$ cat config.mk
export PLATFORM = asap7
export DESIGN_NAME = arbitro_contador
export DESIGN_NICKNAME = d
export VERILOG_FILES = /design/src/rtl/arbitro_contador.sv
export SDC_FILE = /design/constraint.sdc
export NUM_CORES = 1
export LEC_CHECK = 0
export ABC_CLOCK_PERIOD_IN_PS = 570
export BUFFER_PORTS_ARGS = -buffer_cell BUFx2_ASAP7_75t_R
export CORE_AREA = 1 1 5.2 5.4
export CORNER = WC
export DETAILED_ROUTE_END_ITERATION = 8
export DIE_AREA = 0 0 6.2 6.4
export GPL_TIMING_DRIVEN = 0
export PLACE_DENSITY = 0.8
export SKIP_CTS_REPAIR_TIMING = 1
export SLEW_MARGIN = 30
export SYNTH_ARGS = -nofsm -noshare
export SYNTH_HDL_FRONTEND = slang
export SYNTH_SLANG_ARGS = --single-unit
$ cat constraint.sdc
# times in ps, capacitances in fF
create_clock -name clock -period 570 [get_ports clock]
set_input_delay 142.5 -clock clock [delete_from_list [all_inputs] [get_ports clock]]
set_output_delay 142.5 -clock clock [all_outputs]
set_load 2 [all_outputs]
$ cat src/rtl/arbitro_contador.sv
// arbitro_contador: round-robin scheduler that shares one zera/conta/registra
// measurement datapath among N_REQ requesters. Each granted requester gets one
// full measurement (ZERA, CONTA until fim_contador, REGISTRA, FIM), and
// ptr rotates so the search after a grant starts just past the last winner.
// Optional feature macro: ARBITRO_TIMEOUT_EN aborts CONTA after TIMEOUT cycles
// without fim_contador, skipping REGISTRA and pulsing erro together with pronto.
module arbitro_contador #(
    parameter int unsigned N_REQ   = 4,
    parameter int unsigned TIMEOUT = 255
) (
    input  logic                       clock,
    input  logic                       reset,
    input  logic [N_REQ-1:0]           req,
    input  logic                       fim_contador,
    output logic [N_REQ-1:0]           grant,
    output logic [$clog2(N_REQ)-1:0]   id_grant,
    output logic                       zera,
    output logic                       conta,
    output logic                       registra,
    output logic                       pronto,
    output logic                       ocupado,
    output logic                       erro
);

    localparam int unsigned IDW = $clog2(N_REQ);

    typedef enum logic [2:0] {
        OCIOSO   = 3'd0,
        ZERA     = 3'd1,
        CONTA    = 3'd2,
        REGISTRA = 3'd3,
        FIM      = 3'd4
    } estado_t;

    estado_t            state_r;
    estado_t            state_s;
    logic [N_REQ-1:0]   grant_r;
    logic [IDW-1:0]     id_r;
    logic [IDW-1:0]     ptr_r;
    logic [IDW-1:0]     winner_s;
    logic [N_REQ-1:0]   onehot_s;
    logic               timeout_hit_s;
    logic               zera_s;
    logic               conta_s;
    logic               registra_s;
    logic               pronto_s;
    logic               ocupado_s;

    // First set bit of r, searching from (p+1) mod N_REQ upward with wrap.
    function automatic logic [IDW-1:0] pick_winner(input logic [N_REQ-1:0] r,
                                                   input logic [IDW-1:0]   p);
        logic [IDW-1:0] w;
        logic           found;
        int             idx;
        w     = '0;
        found = 1'b0;
        for (int off = 1; off <= int'(N_REQ); off++) begin
            idx = (int'(p) + off) % int'(N_REQ);
            if (!found && r[idx[IDW-1:0]]) begin
                w     = idx[IDW-1:0];
                found = 1'b1;
            end else begin
                w     = w;
            end
        end
        return w;
    endfunction

    // Winner index and its one-hot form, evaluated against the current pointer.
    always_comb begin
        winner_s           = pick_winner(req, ptr_r);
        onehot_s           = '0;
        onehot_s[winner_s] = 1'b1;
    end

    // State register.
    always_ff @(posedge clock) begin
        if (!reset) begin
            state_r <= OCIOSO;
        end else begin
            state_r <= state_s;
        end
    end

    // Next-state logic; fim_contador is only looked at in CONTA and beats a timeout.
    always_comb begin
        state_s = state_r;
        case (state_r)
            OCIOSO: begin
                if (|req) begin
                    state_s = ZERA;
                end else begin
                    state_s = OCIOSO;
                end
            end
            ZERA:     state_s = CONTA;
            CONTA: begin
                if (fim_contador) begin
                    state_s = REGISTRA;
                end else if (timeout_hit_s) begin
                    state_s = FIM;
                end else begin
                    state_s = CONTA;
                end
            end
            REGISTRA: state_s = FIM;
            FIM:      state_s = OCIOSO;
            default:  state_s = OCIOSO;
        endcase
    end

    // Moore output decode from the registered state only.
    always_comb begin
        zera_s     = 1'b0;
        conta_s    = 1'b0;
        registra_s = 1'b0;
        pronto_s   = 1'b0;
        ocupado_s  = 1'b1;
        case (state_r)
            OCIOSO:   ocupado_s  = 1'b0;
            ZERA:     zera_s     = 1'b1;
            CONTA:    conta_s    = 1'b1;
            REGISTRA: registra_s = 1'b1;
            FIM:      pronto_s   = 1'b1;
            default:  ocupado_s  = 1'b0;
        endcase
    end

    // Grant capture in OCIOSO, release and pointer rotation when leaving FIM.
    always_ff @(posedge clock) begin
        if (!reset) begin
            grant_r <= '0;
            id_r    <= '0;
            ptr_r   <= IDW'(N_REQ - 1);
        end else begin
            case (state_r)
                OCIOSO: begin
                    if (|req) begin
                        grant_r <= onehot_s;
                        id_r    <= winner_s;
                    end else begin
                        grant_r <= grant_r;
                        id_r    <= id_r;
                    end
                end
                FIM: begin
                    ptr_r   <= id_r;
                    grant_r <= '0;
                    id_r    <= '0;
                end
                default: begin
                    grant_r <= grant_r;
                    id_r    <= id_r;
                end
            endcase
        end
    end

`ifdef ARBITRO_TIMEOUT_EN
    localparam int unsigned CW = ($clog2(TIMEOUT + 1) > 8) ? $clog2(TIMEOUT + 1) : 8;

    logic [CW-1:0] cnt_r;
    logic          erro_r;

    // CONTA cycle counter: cleared in ZERA so it starts at 0 in the first CONTA cycle.
    always_ff @(posedge clock) begin
        if (!reset) begin
            cnt_r <= '0;
        end else if (state_r == ZERA) begin
            cnt_r <= '0;
        end else if (state_r == CONTA) begin
            cnt_r <= cnt_r + CW'(1'b1);
        end else begin
            cnt_r <= cnt_r;
        end
    end

    // Hit in the TIMEOUT-th CONTA cycle.
    assign timeout_hit_s = (state_r == CONTA) && (cnt_r == CW'(TIMEOUT - 1));

    // Abort flag: high exactly during the FIM reached through a timeout.
    always_ff @(posedge clock) begin
        if (!reset) begin
            erro_r <= 1'b0;
        end else begin
            erro_r <= timeout_hit_s && !fim_contador;
        end
    end

    assign erro = erro_r;
`else
    logic unused_timeout_s;

    assign unused_timeout_s = (TIMEOUT > 0);
    assign timeout_hit_s    = 1'b0;
    assign erro             = 1'b0;
`endif

    assign grant    = grant_r;
    assign id_grant = id_r;
    assign zera     = zera_s;
    assign conta    = conta_s;
    assign registra = registra_s;
    assign pronto   = pronto_s;
    assign ocupado  = ocupado_s;

endmodule

==> results.md, run 1 <==
* Final GP Congestion at 0.470
* Final Hold Vio Count at 0
* CTS tree: built
* M4 wire length at between 15 and 20 um
* Cell Pwr Density at 5800 nW/um2
* I/O Buffers at 16
* Max transition margin at 67.4%
* Layout cell share with drive strength beyond 1 at between 40 and 50%
* Remaining global-route overflow at 0
* Post-layout nets at 105
* Initial Util at 50.2%
* Wirelength per Cell at 1.16 um
* Ant. Diodes at 0
* Peak VDD IR at between 0.001 and 0.0015 V
* Vias in the first global route at about 640
* RSZ-0062 raised after global routing: false
* Post-synth top area share at 35.5%
* Worst-path maximum fanout at 6
* Antenna Nets Post-Route at 0
* Slew @ Worst Pin at 104 ps
* Most instantiated library cell after synthesis: INVx1
* Yosys reg bits at 11
* Die width at around 6.2 um
* Critical path type: reg2out
* Clk pin slew, worst setup/hold paths at approximately 32 ps
* Setup TNS at 0 ps
* Root Driver: BUFx2
* Post-DP Area at 11.1 um2
* Synth area leaders: DFFHQNx1, INVx1, AND3x1
* Fmax at 2180 MHz
* DRT Pass-1 Iters at 2
* Setup ws final at between 100 and 150 ps
* Cell Area, Synth at 9.03 um2
* GRT Overall Usage at 5.30%
* FP Rows at 16
* Synth cell types at 27
* Hold_ws at 75.9 ps
* Arr. time, crit path at roughly 320 ps
* Crit. End Element: output port
* Power Total at between 0.06 and 0.07 mW
* Commonest cells post-synth: INVx1, DFFHQNx1, AND3x1
* Sw Ratio at 34.5%
* # H-tree levels at 1
* Synth Flop Type: DFFHQNx1
* Core ar. at between 15 and 20 um2
* Worst-Skew Late Latency at 58 ps
* Largest net degree at the start of global routing at 11
* Share of the yosys chip area belonging to registers at 35.5%
* Fin Clk Skew at 3.55 ps
* Die Ht at 6.40 um
* DR iter-0 viols at 2
* Drt drc at 0
* First-pass GRT wire length at 257 um
* Max Cap Viol at 0
* Final instance area at around 11 um2
* CP Launch Type: flip-flop
* Area Overhead vs Synth at 26.5%
* Crit path time final at 458 ps
* Pre-CTS setup slack at between 100 and 150 ps
* CTS Sinks at 11
* Mapped Avg Cell Area at 0.117 um2
* Vias per inst at about 5.2
* Post-DP HPWL at 121 um
* CTS Buf Count at 3
* Syn Inst Count at 77
* Routed vias at 671
* Synth Warn # at 1
* HP Class: reg2reg
* Syn Nets at 84
* WL M2 at 53 um
* Outcome: complete, no violations
* Switch Pwr at 0.0228 mW
* Count of pins over their slew limit at 0
* Clk network pwr share at about 17%
* I/O pin total at 19
* Post-synthesis async set-or-reset flop share at 0%
* Final WL at 150 um
* Wire length on M3 at approximately 70 um
* Comb pwr share at between 40% and 50%
* Worst EP required at 428 ps
* P_int at about 0.043 mW
* # setup viols final at 0
* Clock Path Buffers at 2
* Final period util at 80.4%
* Fill cells at 100
* Synth area leader: DFFHQNx1
* Part of the power in registers at 40.9%
* Die area at 39.7 um2
* Pleak at 137 nW
kinds of logic after synthesis:
group	synth area share, %
other	0.485
DFF	35.5
and+or+nand+nor	28.8
AOI/OAI and AO/OA	20.4
buffers and inverters	11.3
xor gates and xnor gates	3.55
final timing paths:
path	slack, ps	cells after the start	endpoint	startpoint
max	112	3	ocupado	state_r[0]
min	76	1	grant[0]	grant[0]
max reg2reg	205	6	grant[3]	state_r[0]
min reg2reg	76	1	grant[0]	grant[0]
per-stage QoR:
step,utilization (%),std cells
5_1_grt,63.6,129
4_1_cts,63.6,129
2_1_floorplan,-,77
3_5_place_dp,61.9,125
6_report,63.6,129
3_3_place_gp,61.9,125
power by group through the flow:
stage          Sequential (mW)  Combinational (mW)  Clock (mW)
3_5_place_dp            0.0278              0.0279           0
5_1_grt                 0.0273              0.0292      0.0122
4_1_cts                 0.0271              0.0280      0.0114
3_3_place_gp            0.0277              0.0276           0
2_1_floorplan           0.0273              0.0217           0
6_report                0.0271              0.0278      0.0114
worst max-delay path, stage by stage (launching register included):
cell and delay, ps:
DFFHQNx1 119, NAND2x2 45, XNOR2x2 60, BUFx2 33
final cells by class:
type / count / area [um2] / area share (%)
buffer: 4 / 0.306 / 2.68
tap: 32 / 0.933 / 8.17
sequential: 11 / 3.21 / 28.1
timing repair buffer: 16 / 1.17 / 10.2
clock buffer: 4 / 0.292 / 2.55
tie: 1 / 0.0437 / 0.383
inverter: 16 / 0.714 / 6.26
multi-input combinational: 45 / 4.75 / 41.6
cells in the final DEF, fill, tap and decap left out, types with 2 or more instances in the layout:
cell / netlist / final
BUFx2: 3 / 23
INVx1: 15 / 15
DFFHQNx1: 11 / 11
AND3x1: 7 / 7
NOR2x1: 4 / 4
AO21x1: 4 / 4
OA21x2: 4 / 4
AND2x2: 3 / 3
OR3x1: 3 / 3
NAND2x1: 3 / 3
OR4x1: 2 / 2
AO32x1: 2 / 2
AO22x1: 2 / 2
registers in the layout, summed over array words and instances (netlist names):
name,cells
grant,4
state_r,3
id_grant,2
ptr_r,2
routing by layer:
metal | share of wire, % | global-route usage [%] | vias up
M7 | 0 | 0 | -
M6 | 0 | 0 | 0
M5 | 6.0 | 3.35 | 0
M4 | 11 | 2.61 | 12
M3 | 47 | 9.15 | 44
M2 | 35 | 11.4 | 325
M1 | - | - | 290
Power figures use the tool's default switching activity.
==> run 2, diff against run 1 <==
--- a/config.mk
+++ b/config.mk
@@ -5,14 +5,14 @@
 export SDC_FILE = /design/constraint.sdc
 export NUM_CORES = 1
 export LEC_CHECK = 0
-export ABC_CLOCK_PERIOD_IN_PS = 570
+export ABC_CLOCK_PERIOD_IN_PS = 381
 export BUFFER_PORTS_ARGS = -buffer_cell BUFx2_ASAP7_75t_R
-export CORE_AREA = 1 1 5.2 5.4
+export CORE_AREA = 1 1 5.6 5.8
 export CORNER = WC
 export DETAILED_ROUTE_END_ITERATION = 8
-export DIE_AREA = 0 0 6.2 6.4
+export DIE_AREA = 0 0 6.6 6.8
 export GPL_TIMING_DRIVEN = 0
-export PLACE_DENSITY = 0.8
+export PLACE_DENSITY = 0.72
 export SKIP_CTS_REPAIR_TIMING = 1
 export SLEW_MARGIN = 30
 export SYNTH_ARGS = -nofsm -noshare
==> constraint.sdc (replaced) <==
# times in ps, capacitances in fF
create_clock -name clock -period 381 [get_ports clock]
set_input_delay 95.25 -clock clock [delete_from_list [all_inputs] [get_ports clock]]
set_output_delay 95.25 -clock clock [all_outputs]
set_load 2 [all_outputs]
==> results.md, run 2 (synthesized netlist as in run 1, its figures left out) <==
* CTS tree: built
* # setup viols final at 3 (+3)
* Setup ws final at -12.1 ps (-124 ps)
* Hold Path End: ptr_r[1]
* Die Ht at 6.80 um (+6.2%)
* P_int at 0.0709 mW (+64%)
* Comb pwr share at 47.3% (+5.3 points)
* Clock Path Buffers at 2 (unchanged)
* Crit. End Element: output port
* I/O Buffers at 16 (unchanged)
* HP Class: in2reg
* Remaining global-route overflow at 0 (unchanged)
* Max transition margin at 67.4% (about the same)
* Outcome: finished with violations
* FP Rows at 17 (+1)
* Final WL at 150 um (unchanged)
* Arr. time, crit path at 298 ps (-18 ps)
* Ant. Diodes at 0 (unchanged)
* Part of the power in registers at 37.1% (-3.8 points)
* I/O pin total at 19 (unchanged)
* Fmax at 2540 MHz
* # H-tree levels at 1 (unchanged)
* Initial Util at 43.3% (-6.9 points)
* Count of pins over their slew limit at 0 (unchanged)
* Core ar. at 20.8 um2 (+16%)
* CP Launch Type: flip-flop
* RSZ-0062 raised after global routing: true
* Final period util at 103%
* Flip-flop count of the largest register after layout at 4 (unchanged)
* Die width at 6.60 um (+6.5%)
* Wirelength per Cell at 1.10 um (-5.1%)
* GRT Overall Usage at 4.39% (-0.91 points)
* Clk network pwr share at 15.6% (-1.6 points)
* Switch Pwr at 0.0355 mW (+55%)
* DR iter-0 viols at 6 (+4)
* CTS Buf Count at 3 (unchanged)
* Crit path time final at 393 ps
* Hold_ws at 70.8 ps (-5.04 ps)
* Most common cell after layout, fill and taps aside: BUFx2
* Cell Pwr Density at 8820 nW/um2 (+52%)
* Failing checks: negative setup slack
* Critical R2R Capture: id_grant[1]
* FF-to-FF setup slack at 32 ps (-172 ps)
* Area Overhead vs Synth at 33.9%
* Slew @ Worst Pin at 104 ps (+0.0561 ps)
* Pleak at 154 nW (+12%)
* Die area at 44.9 um2 (+13%)
* Placed insts at 127 (+1.6%)
* Worst EP required at 286 ps (-142 ps)
* Final GP Congestion at 0.480 (+2.2%)
* CP Launch Point: state_r[1]
* Vias per inst at 5.29 (+1.6%)
* Largest net degree at the start of global routing at 11 (unchanged)
* Antenna Nets Post-Route at 0 (unchanged)
* Clk pin slew, worst setup/hold paths at 31 ps (about the same)
* Post-DP HPWL at 121 um (-0.16%)
* Peak VDD IR at 0.00213 V (+58%)
* Critical path type: reg2out
* Layout cell share with drive strength beyond 1 at 45.1% (+4.9 points)
* Pre-CTS setup slack at -24.6 ps (-143 ps)
* Vias in the first global route at 664 (+3.1%)
* Filler-free cell count of the finished design at 136 (+5.4%)
* First-pass GRT wire length at 250 um (-2.7%)
* Max Cap Viol at 0 (unchanged)
* Final Hold Vio Count at 0 (unchanged)
* CTS Sinks at 11 (unchanged)
* Root Driver: BUFx2
* Drt drc at 0 (unchanged)
* Hold Crit Depth at 2 (+1)
* Worst-path maximum fanout at 4 (-2)
* Post-layout nets at 110 (+4.8%)
* Worst-Skew Late Latency at 58 ps (about the same)
* Hold Crit Start: reset
* Fin Clk Skew at 3.64 ps (+0.0964 ps)
* Worst reg2reg path depth at 5 (-1)
* Routed vias at 719 (+7.2%)
* Launching point of the worst reg2reg path: ptr_r[1]
* Sw Ratio at 33.3% (-1.2 points)
* Most frequent cells in the layout: BUFx2, INVx1, DFFHQNx1, AND3x1, BUFx3
* Setup TNS at -26.0 ps (-26.0 ps)
* DRT Pass-1 Iters at 2 (unchanged)
==> run 2: layout make-up <==
| type | count | area (um2) |
|---|---|---|
| sequential | 11 | 3.21 |
| tap | 34 | 0.991 |
| clock buffer | 4 | 0.292 |
| buffer | 4 | 0.321 |
| fill | 114 | 8.73 |
| inverter | 16 | 0.758 |
| timing repair buffer | 21 | 1.72 |
| multi-input combinational | 45 | 4.75 |
| tie | 1 | 0.0437 |
==> run 2: metal layers <==
metal | vias to the layer above | routed length (um) | GRT usage (%)
M6 | 0 | 0 | 0
M3 | 38 | 71 | 8.46
M4 | 10 | 14 | 1.72
M5 | 0 | 9 | 2.81
M7 | - | 0 | 0
M2 | 371 | 54 | 8.65
M1 | 300 | - | -
==> run 2: power groups by stage <==
stage	Sequential, mW	Combinational [mW]	Clock [mW]
6_report	0.0396	0.0504	0.0166
2_1_floorplan	0.0409	0.0324	0
4_1_cts	0.0405	0.0417	0.0168
5_1_grt	0.0399	0.0527	0.0177
3_5_place_dp	0.0415	0.0415	0
3_3_place_gp	0.0415	0.0413	0
==> run 2: worst max path at each step <==
stage                     endpoint  slack (ps)  cells after the start
after floorplan           grant[3]          23                      6
after global placement    grant[3]         -26                      7
after detailed placement  grant[3]         -25                      7
after CTS                  ocupado         -31                      3
after global routing       ocupado         -19                      3
final                      ocupado         -12                      3
==> run 2: metrics by stage <==
step           utilization [%]  area [um2]  total power, mW
2_1_floorplan                -        9.03           0.0732
3_5_place_dp              53.7        11.2           0.0830
5_1_grt                   58.1        12.1            0.110
6_report                  58.1        12.1            0.107
3_3_place_gp              53.7        11.2           0.0828
4_1_cts                   55.1        11.5           0.0990
==> run 2: worst max-delay path, stage by stage, from the launching register on <==
cell and delay, ps:
DFFHQNx1 112, NAND2x2 39, XNOR2x2 61, BUFx6f 27
==> run 3, diff against run 2 <==
--- a/config.mk
+++ b/config.mk
@@ -12,7 +12,7 @@
 export DETAILED_ROUTE_END_ITERATION = 8
 export DIE_AREA = 0 0 6.6 6.8
 export GPL_TIMING_DRIVEN = 0
-export PLACE_DENSITY = 0.72
+export PLACE_DENSITY = 0.8
 export SKIP_CTS_REPAIR_TIMING = 1
 export SLEW_MARGIN = 30
 export SYNTH_ARGS = -nofsm -noshare
==> results.md, run 3 (synthesized netlist as in run 1, its figures left out) <==
* Fmax at 2590 MHz (+1.6%)
* Part of the power in registers at 35.2% (-1.9 points)
* CTS Sinks at 11 (unchanged)
* GRT Overall Usage at 4.27% (-0.12 points)
* DRT Pass-1 Iters at 2 (unchanged)
* Comb pwr share at 49.4% (+2.1 points)
* Largest net degree at the start of global routing at 11 (unchanged)
* Layout cell share with drive strength beyond 1 at 47.1% (+2.0 points)
* Initial Util at 43.3% (unchanged)
* Die Ht at 6.80 um (unchanged)
* Pleak at 165 nW (+7.2%)
* Cell Pwr Density at 8870 nW/um2 (+0.67%)
* Count of pins over their slew limit at 0 (unchanged)
* HP Class: in2reg
* Critical path type: reg2out
* Max transition margin at 67.7% (+0.27 points)
* Arr. time, crit path at 291 ps (-6 ps)
* CTS tree: built
* # H-tree levels at 1 (unchanged)
* Remaining global-route overflow at 0 (unchanged)
* FF-to-FF setup slack at 23 ps (-9 ps)
* Final period util at 101% (-1.7 points)
* Final design utilization at 59.9% (+1.9 points)
* Peak VDD IR at 0.00356 V (+67%)
* Drt drc at 0 (unchanged)
* Clk pin slew, worst setup/hold paths at 33 ps (+2 ps)
* Switch Pwr at 0.0371 mW (+4.6%)
* Worst-Skew Late Latency at 59 ps (about the same)
* Setup TNS at -11.1 ps (+14.9 ps)
* Outcome: finished with violations
* Final Hold Vio Count at 0 (unchanged)
* Root Driver: BUFx2
* CP Launch Type: flip-flop
* Die area at 44.9 um2 (unchanged)
* Most frequent cells in the layout: BUFx2, INVx1, DFFHQNx1, AND3x1, BUFx3
* I/O Buffers at 16 (unchanged)
* Max Cap Viol at 0 (unchanged)
* Worst EP required at 286 ps (about the same)
* Fill cells at 109 (-4.4%)
* Final instance area at 12.5 um2 (+3.3%)
* Crit path time final at 387 ps (-6.36 ps)
* Post-DP HPWL at 124 um (+1.9%)
* First-pass GRT wire length at 237 um (-5.2%)
* WL M2 at 64 um (+19%)
* Core ar. at 20.8 um2 (unchanged)
* Wirelength per Cell at 1.19 um (+7.7%)
* Slew @ Worst Pin at 103 ps (-0.867 ps)
* Vias in the first global route at 620 (-6.6%)
* Crit. End Element: output port
* Clock Path Buffers at 2 (unchanged)
* P_int at 0.0735 mW (+3.6%)
* Filler-free cell count of the finished design at 138 (+1.5%)
* DR iter-0 viols at 5 (-1)
* Die width at 6.60 um (unchanged)
* Power Total at 0.111 mW (+3.9%)
* Routed vias at 722 (+0.42%)
* # setup viols final at 3 (unchanged)
* Final WL at 164 um (+9.3%)
* Wire length on M3 at 75 um (+5.6%)
* Most common cell after layout, fill and taps aside: BUFx2
* Post-DP Area at 11.2 um2 (unchanged)
* Area Overhead vs Synth at 38.3%
* CTS Buf Count at 3 (unchanged)
* Sw Ratio at 33.5% (+0.22 points)
* DR top layer: M5
* Setup ws final at -5.70 ps (+6.36 ps)
* Fin Clk Skew at 4.56 ps (+0.916 ps)
* Failing checks: negative setup slack
* Antenna Nets Post-Route at 0 (unchanged)
* Placed insts at 127 (unchanged)
* Vias per inst at 5.23 (-1.0%)
* Post-layout nets at 112 (+1.8%)
* RSZ-0062 raised after global routing: true
* Final GP Congestion at 0.481 (+0.21%)
* M4 wire length at 11 um (-21%)
* Ant. Diodes at 0 (unchanged)
* Worst-path maximum fanout at 3 (-1)
* FP Rows at 17 (unchanged)
* I/O pin total at 19 (unchanged)
* Clk network pwr share at 15.4% (-0.2 points)
* Flip-flop count of the largest register after layout at 4 (unchanged)
==> run 3: layer usage <==
layer  global-route usage, %  vias to the layer above
M1                         -                      304
M6                         0                        0
M3                      7.79                       35
M7                         0                        -
M2                      8.46                      371
M4                      1.62                       12
M5                      3.32                        0
==> run 3: cell type report <==
class | count | area (um2) | area share, %
clock buffers | 4 | 0.292 | 2.34
tie cells | 1 | 0.0437 | 0.350
repair buffers | 23 | 2.01 | 16.1
multi-input cells | 45 | 4.87 | 39.0
flip-flops and latches | 11 | 3.21 | 25.7
inverters | 16 | 0.744 | 5.96
well taps | 34 | 0.991 | 7.94
plain buffers | 4 | 0.321 | 2.57
==> run 3: path summary, 6_finish.rpt <==
| check | depth (start not counted) | end | startpoint |
|---|---|---|---|
| hold reg to reg | 1 | grant[2] | grant[2] |
| hold / removal | 2 | ptr_r[1] | reset |
| setup reg to reg | 6 | grant[3] | state_r[0] |
| setup / recovery | 3 | ocupado | state_r[0] |
==> run 3: per-stage QoR <==
step	hold slack (ps)	setup slack [ps]
2_1_floorplan	74.1	22.9
3_3_place_gp	76.4	-25.1
3_5_place_dp	77.8	-23.2
4_1_cts	67.8	-34.4
5_1_grt	66.9	-14.5
6_report	68.4	-5.70
==> run 3: critical path: stages, from the launching register on <==
cell	delay (ps)
DFFHQNx1	107
NAND2x2	36
XNOR2x2	62
BUFx6f	27
==> run 3: power groups by stage <==
stage	clock network, mW	logic, mW	registers, mW
CTS	0.0173	0.0417	0.0406
detailed placement	0	0.0416	0.0417
global placement	0	0.0412	0.0414
floorplan	0	0.0324	0.0409
global route	0.0184	0.0569	0.0392
finish	0.0171	0.0548	0.0389
